`config.mk`:
```
export PLATFORM = ihp-sg13g2
export DESIGN_NAME = iob_wishbone2iob_reg
export DESIGN_NICKNAME = d
export VERILOG_FILES = /design/src/rtl/iob_wishbone_pkg.sv /design/src/rtl/iob_timeout_cnt.sv /design/src/rtl/iob_wishbone2iob_reg.sv
export SDC_FILE = /design/constraint.sdc
export NUM_CORES = 1
export LEC_CHECK = 0
export BUFFER_PORTS_ARGS = -buffer_cell sg13g2_buf_4
export CORE_MARGIN = 22
export CORE_UTILIZATION = 43
export DETAILED_ROUTE_END_ITERATION = 10
export PLACE_DENSITY = 0.78
export SLEW_MARGIN = 5
export SYNTH_ARGS = -nofsm -noshare
export SYNTH_HDL_FRONTEND = slang
export SYNTH_SLANG_ARGS = --single-unit
```
`constraint.sdc`:
```
create_clock -name clk_i -period 2.5 [get_ports clk_i]
set_input_delay 0.5 -clock clk_i [delete_from_list [all_inputs] [get_ports clk_i]]
set_output_delay 0.5 -clock clk_i [all_outputs]
set_load 0.005 [all_outputs]
```
`src/rtl/iob_wishbone_pkg.sv`:
```
// Shared definitions for the Wishbone-to-IOb register bridge: FSM encoding
// and default timeout counter sizing.
package iob_wishbone_pkg;

  typedef enum logic [1:0] {
    IDLE  = 2'd0,
    REQ   = 2'd1,
    RESP  = 2'd2,
    DRAIN = 2'd3
  } state_t;

  localparam int TIMEOUT_DEF   = 0;
  localparam int TIMEOUT_W_DEF = 16;

endpackage

```
`src/rtl/iob_timeout_cnt.sv`:
```
// Request timeout counter: cleared between transactions, counts enabled cycles,
// flags the cycle whose increment reaches TIMEOUT (never fires when TIMEOUT is 0).
module iob_timeout_cnt #(
  parameter int TIMEOUT   = 0,
  parameter int TIMEOUT_W = 16
) (
  input  logic clk_i,
  input  logic arst_i,
  input  logic clr_i,
  input  logic en_i,
  output logic done_o
);

  localparam logic [TIMEOUT_W-1:0] LAST = TIMEOUT_W'((TIMEOUT > 0) ? TIMEOUT - 1 : 0);

  logic [TIMEOUT_W-1:0] cnt_q, cnt_d;

  always_comb begin
    cnt_d = cnt_q;
    if (clr_i) begin
      cnt_d = '0;
    end else if (en_i) begin
      cnt_d = cnt_q + TIMEOUT_W'(1);
    end
  end

  always_ff @(posedge clk_i or posedge arst_i) begin
    if (arst_i) begin
      cnt_q <= '0;
    end else begin
      cnt_q <= cnt_d;
    end
  end

  // Fires combinationally so the FSM can leave on the very cycle the limit is hit.
  assign done_o = (TIMEOUT != 0) && en_i && !clr_i && (cnt_q == LAST);

endmodule

```
`src/rtl/iob_wishbone2iob_reg.sv`:
```
// Wishbone slave to IOb master bridge with registered request/response paths,
// optional request timeout and master-abort draining.
module iob_wishbone2iob_reg
  import iob_wishbone_pkg::*;
#(
  parameter int ADDR_W    = 32,
  parameter int DATA_W    = 32,
  parameter int TIMEOUT   = TIMEOUT_DEF,
  parameter int TIMEOUT_W = TIMEOUT_W_DEF
) (
  input  logic                clk_i,
  input  logic                arst_i,
  input  logic [ADDR_W-1:0]   wb_adr_i,
  input  logic [DATA_W/8-1:0] wb_sel_i,
  input  logic                wb_we_i,
  input  logic                wb_cyc_i,
  input  logic                wb_stb_i,
  input  logic [DATA_W-1:0]   wb_dat_i,
  output logic                wb_ack_o,
  output logic                wb_err_o,
  output logic [DATA_W-1:0]   wb_dat_o,
  output logic                valid_o,
  output logic [ADDR_W-1:0]   addr_o,
  output logic [DATA_W-1:0]   wdata_o,
  output logic [DATA_W/8-1:0] wstrb_o,
  input  logic [DATA_W-1:0]   rdata_i,
  input  logic                ready_i,
  input  logic                err_i
);

  state_t              state_q;
  logic                valid_q;
  logic                ack_q;
  logic                err_q;
  logic [DATA_W-1:0]   rdat_q;
  logic [ADDR_W-1:0]   addr_q;
  logic [DATA_W-1:0]   wdata_q;
  logic [DATA_W/8-1:0] wstrb_q;

  logic cnt_clr, cnt_en, cnt_done;

  assign cnt_clr = (state_q == IDLE);
  assign cnt_en  = ((state_q == REQ) || (state_q == DRAIN)) && !ready_i;

  iob_timeout_cnt #(
    .TIMEOUT  (TIMEOUT),
    .TIMEOUT_W(TIMEOUT_W)
  ) u_timeout (
    .clk_i (clk_i),
    .arst_i(arst_i),
    .clr_i (cnt_clr),
    .en_i  (cnt_en),
    .done_o(cnt_done)
  );

  always_ff @(posedge clk_i or posedge arst_i) begin
    if (arst_i) begin
      state_q <= IDLE;
      valid_q <= 1'b0;
      ack_q   <= 1'b0;
      err_q   <= 1'b0;
      rdat_q  <= '0;
      addr_q  <= '0;
      wdata_q <= '0;
      wstrb_q <= '0;
    end else begin
      ack_q <= 1'b0;
      err_q <= 1'b0;
      case (state_q)
        IDLE: begin
          if (wb_cyc_i && wb_stb_i) begin
            addr_q  <= wb_adr_i;
            wdata_q <= wb_dat_i;
            wstrb_q <= wb_we_i ? wb_sel_i : '0;
            valid_q <= 1'b1;
            state_q <= REQ;
          end
        end
        REQ: begin
          if (ready_i) begin
            valid_q <= 1'b0;
            if (wb_cyc_i) begin
              rdat_q  <= rdata_i;
              ack_q   <= !err_i;
              err_q   <= err_i;
              state_q <= RESP;
            end else begin
              // Abort coinciding with the response: nothing left to drain.
              state_q <= IDLE;
            end
          end else if (!wb_cyc_i) begin
            valid_q <= 1'b0;
            state_q <= cnt_done ? IDLE : DRAIN;
          end else if (cnt_done) begin
            valid_q <= 1'b0;
            err_q   <= 1'b1;
            state_q <= RESP;
          end
        end
        RESP: begin
          state_q <= IDLE;
        end
        DRAIN: begin
          if (ready_i || cnt_done) begin
            state_q <= IDLE;
          end
        end
        default: begin
          state_q <= IDLE;
          valid_q <= 1'b0;
        end
      endcase
    end
  end

  assign wb_ack_o = ack_q;
  assign wb_err_o = err_q;
  assign wb_dat_o = rdat_q;
  assign valid_o  = valid_q;
  assign addr_o   = addr_q;
  assign wdata_o  = wdata_q;
  assign wstrb_o  = wstrb_q;

endmodule

```
==> results of run 1 <==
-- final cells by class --
cell class | count | area, sq um | area share, %
flip-flops and latches | 105 | 5140 | 47.2
repair buffers | 243 | 3330 | 30.5
multi-input cells | 118 | 2000 | 18.3
clock buffers | 17 | 392 | 3.59
clock inverters | 7 | 38.1 | 0.349
inverters | 1 | 7.26 | 0.0665
-- critical path: cells and delay by family --
family,cells,cell delay [ns]
muxes,1,0.21
buffers and inverters,4,0.60
and+or+nand+nor,2,0.46
-- through the flow --
| step | hold WS, ns | utilization, % | instance area, sq um |
|---|---|---|---|
| after detailed placement | 0.310 | 62.0 | 10500 |
| after floorplan | 0.284 | - | 7490 |
| final | 0.292 | 64.5 | 10900 |
| after CTS | 0.277 | 64.5 | 10900 |
| after global routing | 0.263 | 64.5 | 10900 |
| after global placement | 0.302 | 61.9 | 10500 |
-- logic make-up after synthesis --
group                     synth area share, %
xor gates and xnor gates                0.194
and+or+nand+nor                          2.06
buffers and inverters                    4.60
DFF                                      68.7
AOI/OAI and AO/OA                       0.121
muxes                                    24.3
-- cell usage in the layout (no fill, tap or decap) --
master / Yosys / layout
o21ai_1: 1 / 1
buf_1: 0 / 27
and2_1: 6 / 6
nand2_1: 1 / 1
nand2b_1: 3 / 3
buf_8: 8 / 18
and3_1: 1 / 1
inv_2: 0 / 1
dfrbpq_1: 105 / 105
mux2_2: 4 / 4
nor2b_1: 2 / 2
mux2_1: 96 / 96
xnor2_1: 1 / 1
nand3b_1: 1 / 1
inv_1: 1 / 7
nor3_1: 1 / 1
nor2b_2: 1 / 1
buf_2: 0 / 4
buf_4: 1 / 211
-- worst max path at each step --
stage / start / end / slack (ns) / cells past startpoint
finish: wb_cyc_i / wdata_o[12] / 0.94 / 7
detailed placement: wb_cyc_i / wdata_o[12] / 0.59 / 7
floorplan: arst_i / addr_o[0] / 0.87 / 1
CTS: wb_cyc_i / wdata_o[12] / 0.94 / 7
global route: wb_cyc_i / wdata_o[12] / 0.86 / 7
global placement: wb_cyc_i / wdata_o[25] / 0.80 / 6
-- flip-flops by register name, indices dropped and copies added, names as in the netlist --
| name | flops |
|---|---|
| wb_dat_o | 32 |
| addr_o | 32 |
| wb_err_o | 1 |
| wstrb_o | 4 |
| state_q | 2 |
| valid_o | 1 |
| wb_ack_o | 1 |
| wdata_o | 32 |
-- where the power goes --
group	internal (uW)	switching (uW)
Sequential	2950	195
Clock	491	394
Combinational	832	321
Total	4270	910
-- per-layer routing --
metal	share of wire [%]	routed length, um	GRT usage [%]
Metal2	53	8970	18.1
Metal3	47	8050	12.7
Metal4	0.20	34	0
Metal5	0.018	3	0
==> impl_results.md, run 1 <==
- Status: finished, violations left
- Failing checks: max-fanout violations
- Mapped Cells: 236
- Pins over their fanout limit: 1
- Antenna cells: 0
- Fin worst setup slack: 0.941 ns
- Reg clk slew, reported paths: 0.04 ns
- Critical Path RT: 2.72 ns
- CP most frequent cell: buf_4
- Via density per instance: 5.42
- Total CTS buffers: 17
- Count of final hold-check violations: 0
- Leak pwr: 0.485 uW
- Maximum clock insertion buffer count: 2
- HPWL after DPL: 14.6 mm
- Crit path DAT: 1.78 ns
- Total gr overflow: 0
- CTS Root Buffer Type: buf_4
- Total global-route track usage: 7.56%
- Max cap viols: 0
- Worst Hold Launch: err_i
- Crit end category: register
- Initial antenna violation count: 0
- Area delta synth->final: 45.7%
- CTS-repair resized insts: 0
- Yosys reg bits: 105
- Number of global-route vias before repair: 3087
- Dominant cell type by area after synthesis: dfrbpq_1
- Final period util: 62.4%
- Tmin final: 1.56 ns
- Final non-filler cell total: 491
- Nets: 593
- Post-route ant nets: 0
- Dominant synthesized flop cell: dfrbpq_1
- Mean Syn Cell Area: 31.7 sq um
- Clock skew: 0.00421 ns
- Setup TNS: 0 ns
- Worst skew pair latency: 0.33 ns
- DIE WIDTH: 176 um
- YS warnings: 1
- Die footprint: 0.0310 sq mm
- Setup WS pre-CTS: 0.585 ns
- Cell Pwr Density: 475 mW/mm^2
- CTS Sinks: 105
- Synth area leaders: dfrbpq_1, mux2_1, buf_8, buf_16, mux2_2
- Class of the worst hold path: in -> reg
- Slew margin rel.: 78.4%
- FF-to-FF setup slack: 0.99 ns
- Crit-path cells: buf_4 > nand2_1 > nor3_1 > buf_8 > buf_4 > buf_1 > mux2_1
- Routed vias: 2662
- Core area: 0.0169 sq mm
- Netlist Area Pre-Place: 0.00749 sq mm
- Min-Delay Path Depth: 2
- Layout fillers: 763
- GPL Wtd Cong: 0.615
- Drt wl/cell: 34.7 um
- First-pass GRT wire length: 24.8 mm
- Post CTS Setup Buffer Count: 0
- Commonest cells post-synth: dfrbpq_1, mux2_1, buf_8
- Cells after DPL: 467
- DRC violations left: 0
- Effective utilization at floorplan: 44.3%
- Total Wirelength: 17.1 mm
- Final setup viols: 0
- Total iterations of the first detailed-routing run: 4
- Chip height: 176 um
- Most common cell in the netlist: dfrbpq_1
- Post-synth cell types: 17
- Reg2reg path depth: 5
- CTS tree: built
- # Taps: 0
- Share of layout cells above drive strength 1: 48.7%
- Kind of critical path: in -> reg
- Starting DRC count in detailed routing: 83
- Count of pins over their slew limit: 0
- Largest fanout on the critical path: 8
- Top cell type's share of synthesized area: 68.7%
- CP max-delay cell: nor3_1
- Slew @ Worst Pin: 0.543 ns
- Maximum vdd drop: 5.67 mV
- Site Rows: 34
- Worst setup SP type: primary input
- Hold_buf cts: 0
- Worst path max stage delay: 0.42 ns
- Hold path endpoint: wb_ack_o
- Worst r2r dst: wdata_o[12]
- # port buffers: 209
- Worst reg2reg path startpoint: state_q[0]
- Htree depth: 4
- Pwr Total: 5180 uW
- Largest net degree at the start of global routing: 17
- # IOs: 210
- RSZ-0062 raised after global routing: no
- Highest clock rate: 641 MHz
- Seq/Total Area, Yosys: 68.7%
- Syn Nets: 343
(Power assumes the default switching activity.)
==> run 2, diff against run 1 <==
- PLACE_DENSITY: 0.78 -> 0.75
- clock period: 2.5 -> 1.51 ns (I/O delays scaled with it)
==> run 2 against run 1 <==
  * The flow still finishes with violations (max-fanout violations)
  * Via count shrank 0.49%
  * Critical path type is now reg -> reg
  * Highest routed layer is now Metal4
  * Sequential power grew 66%
  * Flip-flop and latch count unchanged
  * Register-to-register slack worse by 0.54 ns
  * Clock skew shrank 0.00090 ns
  * Combinational power up 67%
  * Sequential share of layout area fell by 0.17 points
==> impl_results.md, run 2 (synthesized netlist as in run 1, its figures left out) <==
- CTS Root Buffer Type: buf_4
- Maximum vdd drop: 24.9 mV (+340%)
- Slew margin rel.: 91.0% (+13 points)
- Number of global-route vias before repair: 3154 (+2.2%)
- Largest fanout on the critical path: 7 (-1)
- Placed cell areas: 0.0105 sq mm (+0.38%)
- Site Rows: 34 (unchanged)
- Maximum clock insertion buffer count: 2 (unchanged)
- Share of layout cells above drive strength 1: 50.3% (+1.6 points)
- Part of the power in combinational logic: 22.4% (about the same)
- Hold_buf cts: 0 (unchanged)
- Starting DRC count in detailed routing: 123 (+48%)
- Psw: 1500 uW (+65%)
- First-pass GRT wire length: 25.2 mm (+1.9%)
- Min-Delay Path Depth: 2 (unchanged)
- Total iterations of the first detailed-routing run: 4 (unchanged)
- # Taps: 0 (unchanged)
- Final period util: 70.1%
- Pwr Total: 8570 uW (+65%)
- Total Wirelength: 17.1 mm (about the same)
- Reg2reg path depth: 5 (unchanged)
- Setup TNS: 0 ns (unchanged)
- # port buffers: 209 (unchanged)
- Critical Path RT: 1.72 ns (-1.00 ns)
- Post CTS Setup Buffer Count: 0 (unchanged)
- Effective utilization at floorplan: 44.3% (unchanged)
- CTS tree: built
- Failing checks: max-fanout violations
- Commonest non-fill, non-tap cell in the layout: buf_4
- HPWL after DPL: 14.7 mm (+0.42%)
- Antenna cells: 0 (unchanged)
- Nets: 595 (+0.34%)
- Tmin final: 1.06 ns
- Clock power frac: 17.0% (about the same)
- Switch share: 17.5% (-0.079 points)
- Most frequent cells in the layout: buf_4, dfrbpq_1, mux2_1, buf_1, buf_8
- Register share of total power: 60.7% (about the same)
- Count of pins over their slew limit: 0 (unchanged)
- Highest clock rate: 945 MHz
- RSZ-0062 raised after global routing: no
- Clock skew: 0.00331 ns (-0.000899 ns)
- Crit path DAT: 1.27 ns (-0.51 ns)
- Status: finished, violations left
- Final setup viols: 0 (unchanged)
- Worst skew pair latency: 0.33 ns (about the same)
- Htree depth: 4 (unchanged)
- Total gr overflow: 0 (unchanged)
- CTS Sinks: 105 (unchanged)
- Initial antenna violation count: 0 (unchanged)
- # IOs: 210 (unchanged)
- Core area: 0.0169 sq mm (unchanged)
- Total CTS buffers: 17 (unchanged)
- Chip height: 176 um (unchanged)
- Class of the worst hold path: in -> reg
- DIE WIDTH: 176 um (unchanged)
- CTS-repair resized insts: 0 (unchanged)
- Reg clk slew, reported paths: 0.04 ns (about the same)
- Total global-route track usage: 7.56% (unchanged)
- Internal: 7080 uW (+66%)
- Kind of critical path: reg -> reg
- Via density per instance: 5.37 (-0.89%)
- Routed vias: 2649 (-0.49%)
- Die footprint: 0.0310 sq mm (unchanged)
- Drt wl/cell: 34.6 um (-0.37%)
- Count of final hold-check violations: 0 (unchanged)
- Area delta synth->final: 46.2%
- Post-route ant nets: 0 (unchanged)
- Largest net degree at the start of global routing: 17 (unchanged)
- Setup WS pre-CTS: 0.239 ns (-0.346 ns)
- Max cap viols: 0 (unchanged)
- DRC violations left: 0 (unchanged)
- GPL Wtd Cong: 0.613 (-0.26%)
- Crit end category: register
- Final Core Density: 64.8% (+0.24 points)
- Slew @ Worst Pin: 0.225 ns (-0.318 ns)
- Pins over their fanout limit: 1 (unchanged)
- Cell Pwr Density: 783 mW/mm^2 (+65%)
- Worst setup SP type: register
- Design area: 0.0109 sq mm (+0.37%)
- Layout fillers: 782 (+2.5%)
- Leak pwr: 0.478 uW (-1.4%)
- Fin worst setup slack: 0.451 ns (-0.490 ns)
[run 2: changes by cell type in the layout (fill, tap and decap cells not counted), sizes merged]
cell	delta
buf	+2
[run 2: layout make-up]
| type | instances | area (sq um) | area share (%) |
|---|---|---|---|
| clock buffers | 17 | 392 | 3.58 |
| clock inverters | 7 | 38.1 | 0.348 |
| inverters | 1 | 7.26 | 0.0663 |
| multi-input cells | 118 | 2000 | 18.3 |
| flip-flops and latches | 105 | 5140 | 47.0 |
| repair buffers | 245 | 3370 | 30.8 |
[run 2: per-layer routing]
layer   wire [um]  GRT usage (%)  up-vias
Metal1          -              -     1423
Metal2       8880           17.8     1221
Metal4         65              0        0
Metal3       8120           13.0        5
Metal5          0              0        -
[run 2: stage by stage]
step / instances / hold slack, ns
2_1_floorplan: 236 / 0.284
5_1_grt: 493 / 0.0764
6_report: 493 / 0.105
3_3_place_gp: 469 / 0.306
3_5_place_dp: 469 / 0.311
4_1_cts: 493 / 0.0918
[run 2: final timing paths]
path                                 start           to  slack (ns)
worst max-delay path            state_q[0]  wdata_o[10]        0.45
worst min-delay path                 err_i     wb_ack_o        0.10
worst max register to register  state_q[0]  wdata_o[10]        0.45
worst min register to register  state_q[0]   state_q[1]        0.31
max in group asynchronous           arst_i   addr_o[21]        0.82
min in group asynchronous           arst_i    addr_o[9]        0.36
[run 2: power groups by stage]
stage / Sequential [uW] / Combinational [uW] / Clock (uW)
floorplan: 5170 / 615 / 0
global placement: 5230 / 1920 / 0
detailed placement: 5240 / 1960 / 0
CTS: 5220 / 1960 / 1490
global route: 5280 / 2060 / 1590
finish: 5200 / 1920 / 1460
[run 2: critical path, cell delays in order, from the launching register on]
cell and delay, ns:
dfrbpq_1 0.20, nor3_1 0.17, buf_8 0.13, buf_8 0.08
buf_1 0.16, mux2_1 0.20
